**src/rtl/dtw_pkg.sv**
```systemverilog
// Shared types for the DTW query path: sequencer states and score limits.
package dtw_pkg;

    typedef enum logic [2:0] {
        IDLE,
        CLEAR,
        PRIME,
        RUN,
        CAPTURE,
        RESULT
    } state_t;

    localparam logic [63:0] DTW_SCORE_MAX = '1;

endpackage

```
**src/rtl/dtw_query_sequencer.sv**
```systemverilog
// Runs one query through dtw_core_datapath: clear, prime, stream, latch,
// then hands minval/position out on a valid/ready result port.
import dtw_pkg::*;

module dtw_query_sequencer #(
    parameter int width    = 16,
    parameter int SQG_SIZE = 256
) (
    input  logic              clk,
    input  logic              rst_n,
    input  logic              start,
    input  logic              abort,
    input  logic [31:0]       ref_len_in,
    output logic              busy,
    input  logic              sqg_valid,
    output logic              sqg_ready,
    input  logic [width-1:0]  sqg_data,
    input  logic              ref_valid,
    output logic              ref_ready,
    input  logic [width-1:0]  ref_data,
    output logic              res_valid,
    input  logic              res_ready,
    output logic [width-1:0]  res_minval,
    output logic [31:0]       res_position,
    output logic              dp_rst,
    output logic              dp_running,
    output logic [width-1:0]  dp_squiggle,
    output logic [width-1:0]  dp_rword,
    output logic [31:0]       dp_ref_len,
    input  logic [width-1:0]  dp_minval,
    input  logic [31:0]       dp_position,
    input  logic              dp_done
);

    state_t      state;
    state_t      state_nxt;
    logic [31:0] len_q;
    logic [31:0] sqg_cnt;
    logic [31:0] ref_cnt;
    logic        sqg_need;
    logic        ref_need;
    logic        fire;
    logic        in_run;
    logic        kill;
    logic        launch;

    assign in_run   = (state == RUN);
    assign kill     = abort & (state != IDLE);
    assign launch   = (state == IDLE) & start;
    assign sqg_need = sqg_cnt < 32'(SQG_SIZE);
    assign ref_need = ref_cnt < len_q;
    assign fire     = (~sqg_need | sqg_valid) & (~ref_need | ref_valid);

    // An exhausted stream is padded with zeros, so it never holds up fire.
    assign sqg_ready  = in_run & ~kill & fire & sqg_need;
    assign ref_ready  = in_run & ~kill & fire & ref_need;
    assign dp_running = ~kill & ((state == PRIME) |
                                 (in_run & (fire | dp_done)));

    assign dp_squiggle = sqg_ready ? sqg_data : '0;
    assign dp_rword    = ref_ready ? ref_data : '0;
    assign dp_ref_len  = len_q;
    assign dp_rst      = ~rst_n | (state == CLEAR);
    assign busy        = (state != IDLE);
    assign res_valid   = (state == RESULT);

    always_comb begin
        state_nxt = state;
        unique case (state)
            IDLE: begin
                if (start)
                    state_nxt = (ref_len_in != '0) ? CLEAR : RESULT;
            end
            CLEAR:   state_nxt = PRIME;
            PRIME:   state_nxt = RUN;
            RUN:     if (dp_done) state_nxt = CAPTURE;
            CAPTURE: state_nxt = RESULT;
            RESULT:  if (res_ready) state_nxt = IDLE;
            default: state_nxt = IDLE;
        endcase
        if (kill)
            state_nxt = IDLE;
    end

    always_ff @(posedge clk or negedge rst_n) begin
        if (!rst_n) begin
            state        <= IDLE;
            len_q        <= '0;
            sqg_cnt      <= '0;
            ref_cnt      <= '0;
            res_minval   <= DTW_SCORE_MAX[width-1:0];
            res_position <= '0;
        end else begin
            state <= state_nxt;
            if (launch) begin
                if (ref_len_in != '0) begin
                    len_q   <= ref_len_in;
                    sqg_cnt <= '0;
                    ref_cnt <= '0;
                end else begin
                    res_minval   <= DTW_SCORE_MAX[width-1:0];
                    res_position <= '0;
                end
            end
            if (sqg_ready)
                sqg_cnt <= sqg_cnt + 32'd1;
            if (ref_ready)
                ref_cnt <= ref_cnt + 32'd1;
            if ((state == CAPTURE) && !kill) begin
                res_minval   <= dp_minval;
                res_position <= dp_position;
            end
        end
    end

endmodule
```
**config.mk**
```make
export PLATFORM = ihp-sg13g2
export DESIGN_NAME = dtw_query_sequencer
export DESIGN_NICKNAME = d
export VERILOG_FILES = /design/src/rtl/dtw_pkg.sv /design/src/rtl/dtw_query_sequencer.sv
export SDC_FILE = /design/constraint.sdc
export NUM_CORES = 1
export LEC_CHECK = 0
export BUFFER_PORTS_ARGS = -buffer_cell sg13g2_buf_2
export CORE_MARGIN = 25
export CORE_UTILIZATION = 56
export DETAILED_ROUTE_END_ITERATION = 16
export GPL_ROUTABILITY_DRIVEN = 1
export PLACE_DENSITY = 0.95
export REMOVE_ABC_BUFFERS = 1
export SETUP_SLACK_MARGIN = 0.2
export SKIP_CTS_REPAIR_TIMING = 1
export SLEW_MARGIN = 20
export SYNTH_ARGS = -nofsm -noshare
export SYNTH_HDL_FRONTEND = slang
export SYNTH_SLANG_ARGS = --single-unit
```
**constraint.sdc**
```tcl
create_clock -name clk -period 2.9 [get_ports clk]
set_input_delay 0.435 -clock clk [delete_from_list [all_inputs] [get_ports clk]]
set_output_delay 0.435 -clock clk [all_outputs]
set_load 0.005 [all_outputs]
```
==> results.json, run 1 <==
{
  "outcome": "complete, but fails checks",
  "violations": "max-fanout violations",
  "leakagePower_nw": 510,
  "synth_top_area_share_pct": 48.4,
  "worst_setup_path_start_kind": "flip-flop",
  "fill_cells": 820,
  "grt-ovfl-total": 0,
  "clock-sinks": 124,
  "placed_cells": 1016,
  "yosysTopAreaCell": "dfrbpq_1",
  "end_kind": "output pin",
  "synth_seq_cells": 124,
  "crit_path_max_fanout": 8,
  "finalWirelength_mm": 37.2,
  "core_area_mm2": 0.0220,
  "die_y_um": 200,
  "post_drt_wl_per_cell_um": 34.6,
  "setup_violations": 0,
  "insertedDiodeCount": 0,
  "firstDrtPassIters": 5,
  "reg2reg_to": "ref_cnt[29]",
  "drtAntennaViolNets": 0,
  "synth_area_leaders": "dfrbpq_1 (48%), mux2_1 (5.5%), inv_1 (4.1%), a221oi_1 (3.9%), a22oi_1 (3.5%)",
  "max_stage_delay_ns": 0.26,
  "drv_cap": 0,
  "fanout_violations": 1,
  "r2r_slack_ns": 0.39,
  "vias": 7660,
  "syn_area_per_cell_um2": 16.6,
  "vias_per_cell": 7.12,
  "period_needed_ns": 2.65,
  "synth-main-ff-cell": "dfrbpq_1",
  "slowest_stage": "a221oi_1",
  "dieArea_mm2": 0.0399,
  "gp_congestion": 0.601,
  "rows": 39,
  "wl_metal2_mm": 19.2,
  "worst_pin_slew_ns": 0.473,
  "drc_errors": 0,
  "synth_cells": 758,
  "die_w_um": 200,
  "tns_ns": 0,
  "fmax_mhz": 377,
  "fin_cells": 1076,
  "grt_max_degree": 17,
  "boundaryPins": 238,
  "slew_viol_final": 0,
  "area_delta_synth_final_pct": 29.9,
  "worstSkewPairLatency_ns": 0.37,
  "initial_utilization_pct": 57.1,
  "cts_buffer_depth": 3,
  "synth.distinct_cells": 35,
  "rsz0062_at_grt": "yes",
  "synth_area_mm2": 0.0126,
  "reg2regPathDepth": 12,
  "hp-start": "dp_minval[12]",
  "path_cells": "nand2b_1 -> o21ai_1 -> a221oi_1 -> and3_1 -> or3_1 -> o21ai_1 -> buf_2 -> nor2_1 -> buf_1 -> and2_1 -> buf_2",
  "taps": 0,
  "grt_pass1_vias": 7104,
  "cp.required_ns": 2.47,
  "utilization_pct": 74.1,
  "antenna_found_initial": 0,
  "setup_slack_ns": 0.248,
  "cts-root-buf": "buf_8",
  "hold_path.class": "input pin to flip-flop",
  "wl_metal3_mm": 14.1,
  "htreeDepth": 5,
  "place_ws_ns": 0.474,
  "endpoint": "dp_rword[4]",
  "path_class": "flip-flop to output pin",
  "cts_tree": "built",
  "drt-initial-drc-count": 840,
  "final_net_count": 1194,
  "dp_hpwl_mm": 26.6,
  "skew_ns": 0.00707,
  "clk_pin_slew_ns": 0.03,
  "io_buffers": 237,
  "grt_pass1_wl_mm": 53.0,
  "numCtsBuffers": 49,
  "drive_gt1_share_pct": 28.5,
  "rr_startpoint": "dp_ref_len[14]",
  "power_w": 0.00698,
  "vdd_drop_max_mv": 7.49,
  "hold_viol": 0,
  "crit_start": "dp_ref_len[14]",
  "yosysWarningCount": 1,
  "track_usage_pct": 11.8,
  "yosysSeqAreaShare_pct": 48.4,
  "post-route-period-util_pct": 91.5,
  "wl_metal4_mm": 3.82,
  "powerDensity_mw_per_mm2": 428,
  "cp.arrival_ns": 2.22,
  "relSlewSlack_pct": 81.1
}
[how the worst min path moves through the flow]
| stage | slack (ns) | end | depth (start not counted) |
|---|---|---|---|
| final | 0.20 | res_minval[12] | 2 |
| after global routing | 0.18 | res_minval[12] | 2 |
| after CTS | 0.19 | res_minval[12] | 2 |
| after detailed placement | 0.28 | res_minval[15] | 2 |
| after global placement | 0.27 | res_minval[9] | 2 |
| after floorplan | 0.26 | res_minval[0] | 2 |
[report_power, final]
part | switching, W | internal [W] | total, W
combinational | 0.000650 | 0.000675 | 0.00133
clock | 0.000670 | 0.00164 | 0.00231
sequential | 0.000307 | 0.00304 | 0.00335
total | 0.00163 | 0.00535 | 0.00698
[cell usage in the layout, fill, tap and decap left out]
master / synthesis / final
a21o_1: 12 / 12
a21oi_1: 11 / 10
a21oi_2: 0 / 1
a221oi_1: 34 / 34
a22oi_1: 41 / 41
and2_1: 34 / 34
and2_2: 1 / 1
and3_1: 4 / 4
and4_1: 23 / 23
buf_1: 36 / 76
buf_16: 0 / 16
buf_2: 7 / 247
buf_8: 5 / 33
dfrbpq_1: 124 / 124
inv_1: 94 / 98
mux2_1: 38 / 38
nand2_1: 43 / 43
nand2_2: 1 / 1
nand2b_1: 19 / 19
nand3_1: 15 / 15
nand3b_1: 8 / 8
nand4_1: 21 / 21
nor2_1: 28 / 28
nor2b_1: 11 / 11
nor3_1: 9 / 9
nor3_2: 2 / 2
nor4_1: 34 / 32
nor4_2: 2 / 4
o21ai_1: 40 / 40
or2_1: 9 / 9
or2_2: 1 / 1
or3_1: 25 / 25
or4_1: 6 / 6
or4_2: 1 / 1
xnor2_1: 4 / 4
xor2_1: 5 / 5
[worst max-delay path: cells and delay by family (launching register included)]
family	cells	cell delay, ns
AO/OA/AOI/OAI	3	0.47
buffers and inverters	3	0.39
flip-flops	1	0.23
AND/OR/NAND/NOR	5	0.77
[Yosys cell counts, types with 10 or more instances]
cell      number
dfrbpq_1     124
inv_1         94
nand2_1       43
a22oi_1       41
o21ai_1       40
mux2_1        38
buf_1         36
a221oi_1      34
and2_1        34
nor4_1        34
nor2_1        28
or3_1         25
and4_1        23
nand4_1       21
nand2b_1      19
nand3_1       15
a21o_1        12
a21oi_1       11
nor2b_1       11
buf_4         10
[registers in the layout, indices dropped and copies added, names as in the netlist]
| signal | count |
|---|---|
| sqg_cnt | 9 |
| ref_cnt | 32 |
| res_minval | 16 |
| state | 3 |
| res_position | 32 |
| dp_ref_len | 32 |
[stage by stage]
stage,hold WS [ns],area (um^2)
floorplan,0.263,12000
global placement,0.272,14700
detailed placement,0.278,14700
CTS,0.187,16200
global route,0.184,16300
finish,0.204,16300
[cells by family after synthesis]
| kind of cell | count (synthesis) | share of synthesized area (%) |
|---|---|---|
| simple gates | 297 | 24.0 |
| buf+inv | 152 | 8.76 |
| compound gates | 138 | 12.4 |
| flops | 124 | 48.4 |
| mux | 38 | 5.49 |
| xor+xnor | 9 | 1.04 |
[per-layer routing]
metal   GRT usage, %  share of wire, %
Metal2          31.7                52
Metal3          16.0                38
Metal4          1.47                10
Metal5             0              0.20
[layout make-up]
type                            instances  area, um^2  share of cell area (%)
Sequential cell                       124        6070                    37.2
Multi-Input combinational cell        482        5410                    33.2
Timing Repair Buffer                  323        2790                    17.1
Clock buffer                           49        1500                    9.22
Inverter                               94         512                    3.14
Clock inverter                          4        21.8                   0.133
Power figures use the tool's default switching activity.
==> inputs of run 2 (changes only) <==
--- a/config.mk
+++ b/config.mk
@@ -7,10 +7,10 @@
 export LEC_CHECK = 0
 export BUFFER_PORTS_ARGS = -buffer_cell sg13g2_buf_2
 export CORE_MARGIN = 25
-export CORE_UTILIZATION = 56
+export CORE_UTILIZATION = 30
 export DETAILED_ROUTE_END_ITERATION = 16
 export GPL_ROUTABILITY_DRIVEN = 1
-export PLACE_DENSITY = 0.95
+export PLACE_DENSITY = 0.59
 export REMOVE_ABC_BUFFERS = 1
 export SETUP_SLACK_MARGIN = 0.2
 export SKIP_CTS_REPAIR_TIMING = 1
==> run 2 against run 1 <==
Compared with the run above: the run still ends with max-fanout violations unresolved; first-iteration DRC count decreased by 60%; clock power about the same; via count down 13%; combinational power shrank 5%; power decreased by 1.2%; worst hold slack improved by 0.0025 ns; sequential cell count is the same; clock-buffer cell count did not move; die area up 62%; critical path depth did not move; design area fell by 0.26%; critical path type unchanged; largest power group unchanged; highest routed layer is now Metal4.
==> results.json, run 2 (same netlist as run 1, synthesis figures left out) <==
{
  "numCtsBuffers": 49,
  "hold_path.class": "input pin to flip-flop",
  "placed_cells": 1015,
  "grt_pass1_vias": 6861,
  "antenna_found_initial": 0,
  "io_buffers": 237,
  "clock-sinks": 124,
  "end_kind": "output pin",
  "fill_cells": 2567,
  "die_w_um": 255,
  "slew_viol_final": 0,
  "drt-initial-drc-count": 333,
  "intPower_w": 0.00535,
  "dieArea_mm2": 0.0648,
  "seqCellArea_mm2": 0.00607,
  "die_y_um": 255,
  "hp-start": "dp_minval[7]",
  "grt-ovfl-total": 0,
  "boundaryPins": 238,
  "swShare_pct": 22.3,
  "rows": 53,
  "vias_per_cell": 6.22,
  "mostFrequentLayoutCell": "buf_2",
  "reg2regPathDepth": 12,
  "fmax_mhz": 397,
  "seq_power_share_pct": 48.1,
  "worst_pin_slew_ns": 0.423,
  "leakagePower_nw": 1640,
  "p_clk_share_pct": 33.6,
  "hold_viol": 0,
  "worstSkewPairLatency_ns": 0.37,
  "outcome": "complete, but fails checks",
  "grt_max_degree": 17,
  "worst_setup_path_start_kind": "flip-flop",
  "rsz0062_at_grt": "no",
  "cts_tree": "built",
  "taps": 0,
  "post_drt_wl_per_cell_um": 32.4,
  "cts-root-buf": "buf_8",
  "violations": "max-fanout violations",
  "cp.arrival_ns": 2.08,
  "vias": 6660,
  "fanout_violations": 1,
  "initial_utilization_pct": 30.7,
  "area_delta_synth_final_pct": 29.6,
  "rr_startpoint": "ref_cnt[14]",
  "gp_congestion": 0.594,
  "track_usage_pct": 6.93,
  "min_path_cells": 2,
  "cts_buffer_depth": 3,
  "grt_pass1_wl_mm": 50.9,
  "p_comb_share_pct": 18.3,
  "drive_gt1_share_pct": 28.3,
  "fin_cells": 1071,
  "period_needed_ns": 2.52,
  "multi_input_area_mm2": 0.00542,
  "path_class": "flip-flop to output pin",
  "skew_ns": 0.00912,
  "firstDrtPassIters": 4,
  "clk_pin_slew_ns": 0.02,
  "insertedDiodeCount": 0,
  "final_net_count": 1189,
  "final_cell_mix": "buf_2 (242), dfrbpq_1 (124), inv_1 (98)",
  "setup_violations": 0,
  "cp.required_ns": 2.47,
  "utilization_pct": 39.8,
  "finalWirelength_mm": 34.7,
  "post-route-period-util_pct": 86.9,
  "vdd_drop_max_mv": 10.2,
  "htreeDepth": 5,
  "powerDensity_mw_per_mm2": 424,
  "power.switching_w": 0.00154,
  "crit_path_max_fanout": 8,
  "drv_cap": 0,
  "core_area_mm2": 0.0409,
  "dp_hpwl_mm": 27.9,
  "drc_errors": 0,
  "crit_start": "ref_cnt[28]",
  "drtAntennaViolNets": 0,
  "relSlewSlack_pct": 83.1
}
[run 2: path summary, 6_finish.rpt]
check / end / slack (ns)
worst max-delay path: dp_squiggle[9] / 0.38
max in group asynchronous: res_position[11] / 1.83
worst max register to register: ref_cnt[8] / 0.61
worst min register to register: res_minval[6] / 0.28
worst min-delay path: res_minval[7] / 0.21
min in group asynchronous: dp_ref_len[29] / 0.47
[run 2: critical path: stages (launching register included)]
cell      delay [ns]
dfrbpq_1        0.21
xor2_1          0.12
or4_1           0.22
nor4_2          0.21
nand3_1         0.15
nor3_1          0.13
a221oi_1        0.10
buf_2           0.12
a21oi_2         0.13
buf_2           0.15
and2_1          0.10
buf_2           0.08
[run 2: area by class of cell]
| cell class | count | area share (%) |
|---|---|---|
| Timing Repair Buffer | 318 | 16.9 |
| Sequential cell | 124 | 37.3 |
| Multi-Input combinational cell | 482 | 33.3 |
| Clock buffer | 49 | 9.24 |
| Clock inverter | 4 | 0.134 |
| Inverter | 94 | 3.14 |
[run 2: power groups by stage]
stage / Clock [W] / Sequential [W] / Combinational, W
after floorplan: 0 / 0.00326 / 0.000595
after global placement: 0 / 0.00333 / 0.00128
after detailed placement: 0 / 0.00334 / 0.00128
after CTS: 0.00235 / 0.00333 / 0.00128
after global routing: 0.00244 / 0.00338 / 0.00140
final: 0.00232 / 0.00332 / 0.00126
[run 2: routing by layer]
metal | global-route usage (%) | vias to the layer above | routed length (um)
Metal1 | - | 3420 | -
Metal4 | 0.0733 | 0 | 841
Metal5 | 0 | - | 0
Metal2 | 17.3 | 3116 | 18500
Metal3 | 11.0 | 124 | 15400
[run 2: through the flow]
step | TNS (ns) | setup slack [ns] | cell area, um^2 | hold WS [ns] | total power (W)
after CTS | 0 | 0.0987 | 16200 | 0.178 | 0.00696
after global routing | 0 | 0.199 | 16300 | 0.174 | 0.00722
after floorplan | -44.94 | -1.19 | 12000 | 0.263 | 0.00386
after detailed placement | 0 | 0.501 | 14700 | 0.277 | 0.00462
final | 0 | 0.381 | 16300 | 0.207 | 0.00690
after global placement | 0 | 0.550 | 14700 | 0.273 | 0.00461
==> inputs of run 3 (changes only) <==
--- a/config.mk
+++ b/config.mk
@@ -11,6 +11,7 @@
 export DETAILED_ROUTE_END_ITERATION = 16
 export GPL_ROUTABILITY_DRIVEN = 1
 export PLACE_DENSITY = 0.59
+export RECOVER_POWER = 100
 export REMOVE_ABC_BUFFERS = 1
 export SETUP_SLACK_MARGIN = 0.2
 export SKIP_CTS_REPAIR_TIMING = 1
==> run 3 against run 2 <==
Compared with the run above: the run still ends with max-fanout violations unresolved; final cell count did not move; worst hold slack worse by 0.00088 ns; core utilization fell by 0.63 points; clock-buffer cell count did not move; combinational power down 9%; worst setup slack got worse by 0.062 ns; sequential power barely moved; routed wire length shrank 0.42%; non-clock buffer count unchanged; largest cell class unchanged.
==> results.json, run 3 (same netlist as run 1, synthesis figures left out) <==
{
  "slew_viol_final": 0,
  "cts_tree": "built",
  "setup_violations": 0,
  "placed_cells": 1015,
  "path_cells": "xor2_1 -> or4_1 -> nor4_2 -> nand3_1 -> nor3_1 -> a221oi_1 -> buf_1 -> a21oi_2 -> buf_1 -> and2_1 -> buf_1",
  "drv_cap": 0,
  "outcome": "complete, but fails checks",
  "relSlewSlack_pct": 82.4,
  "p_comb_share_pct": 16.9,
  "power.switching_w": 0.00152,
  "finalWirelength_mm": 34.5,
  "swShare_pct": 22.5,
  "drt-initial-drc-count": 350,
  "wl_metal3_mm": 15.3,
  "drc_errors": 0,
  "insertedDiodeCount": 0,
  "core_area_mm2": 0.0409,
  "final_net_count": 1189,
  "end_kind": "output pin",
  "worst_setup_path_start_kind": "flip-flop",
  "violations": "max-fanout violations",
  "period_needed_ns": 2.58,
  "intPower_w": 0.00525,
  "cp.required_ns": 2.47,
  "cp.arrival_ns": 2.15,
  "grt_max_degree": 17,
  "fill_cells": 2631,
  "taps": 0,
  "gp_congestion": 0.594,
  "antenna_found_initial": 0,
  "crit_top_cell": "buf_1",
  "hold_path.class": "input pin to flip-flop",
  "critPathTopFamily": "simple AND/OR/NAND/NOR gates",
  "grt-ovfl-total": 0,
  "fin_cells": 1071,
  "cts_buffer_depth": 3,
  "multi_input_area_mm2": 0.00538,
  "crit_path_max_fanout": 8,
  "vias_per_cell": 6.19,
  "htreeDepth": 5,
  "powerDensity_mw_per_mm2": 423,
  "path_buf_inv": 3,
  "seq_power_share_pct": 48.9,
  "seqCellArea_mm2": 0.00607,
  "firstDrtPassIters": 5,
  "wl_metal2_mm": 18.3,
  "fmax_mhz": 387,
  "dp_hpwl_mm": 27.9,
  "wl_metal4_um": 863,
  "grt_pass1_vias": 6861,
  "skew_ns": 0.00938,
  "io_buffers": 237,
  "drive_gt1_share_pct": 16.4,
  "clk_pin_slew_ns": 0.03,
  "dieArea_mm2": 0.0648,
  "rows": 53,
  "fanout_violations": 1,
  "grt_pass1_wl_mm": 50.9,
  "rsz0062_at_grt": "no",
  "worst_pin_slew_ns": 0.441,
  "post-route-period-util_pct": 89.0,
  "vdd_drop_max_mv": 9.24,
  "final_cell_mix": "buf_1 (199), dfrbpq_1 (124), buf_2 (119)",
  "leakagePower_nw": 1640,
  "cts-root-buf": "buf_8",
  "worstSkewPairLatency_ns": 0.37,
  "hold_viol": 0,
  "clock-sinks": 124,
  "post_drt_wl_per_cell_um": 32.2,
  "boundaryPins": 238,
  "area_delta_synth_final_pct": 27.5,
  "numCtsBuffers": 49,
  "p_clk_share_pct": 34.2,
  "initial_utilization_pct": 30.7,
  "track_usage_pct": 6.93,
  "die_w_um": 255,
  "max_stage_delay_ns": 0.22,
  "mostFrequentLayoutCell": "buf_1",
  "vias": 6631,
  "utilization_pct": 39.2,
  "slowest_stage": "or4_1",
  "drtAntennaViolNets": 0,
  "die_y_um": 255,
  "path_class": "flip-flop to output pin"
}
run 3: changes by cell type in the layout (fill, tap and decap cells not counted):
cell | previous run | this run
buf_1 | 76 | 199
buf_2 | 242 | 119
nand2_1 | 43 | 44
nand2_2 | 1 | 0
nor3_1 | 9 | 10
nor3_2 | 2 | 1
nor4_1 | 32 | 34
nor4_2 | 4 | 2
run 3: cell type report:
| cell class | instances | area share, % |
|---|---|---|
| Inverter | 94 | 3.19 |
| Sequential cell | 124 | 37.9 |
| Clock inverter | 4 | 0.136 |
| Multi-Input combinational cell | 482 | 33.6 |
| Clock buffer | 49 | 9.39 |
| Timing Repair Buffer | 318 | 15.8 |
run 3: worst register-to-register path, stage delays in order, from the launching register on:
cell,delay (ns)
dfrbpq_1,0.23
xor2_1,0.13
a221oi_1,0.06
a221oi_1,0.26
nand4_1,0.22
a221oi_1,0.20
buf_1,0.15
buf_1,0.16
buf_1,0.20
buf_1,0.18
buf_1,0.15
and4_1,0.17
or3_1,0.08
run 3: layer usage:
metal / part of all wire, % / track usage (%)
Metal2: 53 / 17.3
Metal3: 44 / 11.0
Metal4: 2.5 / 0.0733
Metal5: 0.055 / 0
run 3: final timing paths:
kind / start / endpoint / slack (ns) / cells after the start
max in group asynchronous: rst_n / res_position[11] / 1.78 / 4
min reg2reg: res_minval[6] / res_minval[6] / 0.28 / 2
max reg2reg: ref_cnt[14] / ref_cnt[8] / 0.59 / 12
min in group asynchronous: rst_n / dp_ref_len[29] / 0.53 / 2
min: dp_minval[7] / res_minval[7] / 0.21 / 2
max: ref_cnt[28] / dp_squiggle[3] / 0.32 / 11
run 3: power groups by stage:
| stage | Clock (W) | Sequential, W | Combinational [W] |
|---|---|---|---|
| final | 0.00231 | 0.00331 | 0.00115 |
| after global routing | 0.00244 | 0.00337 | 0.00129 |
| after CTS | 0.00235 | 0.00333 | 0.00128 |
| after detailed placement | 0 | 0.00334 | 0.00128 |
| after global placement | 0 | 0.00333 | 0.00128 |
| after floorplan | 0 | 0.00326 | 0.000595 |
run 3: stage by stage:
stage	hold WS (ns)	instance area (um^2)	power, W	setup TNS [ns]	setup WS, ns
finish	0.206	16000	0.00677	0	0.319
global route	0.174	16000	0.00710	0	0.122
CTS	0.178	16200	0.00696	0	0.0987
detailed placement	0.277	14700	0.00462	0	0.501
global placement	0.273	14700	0.00461	0	0.550
floorplan	0.263	12000	0.00386	-44.94	-1.19
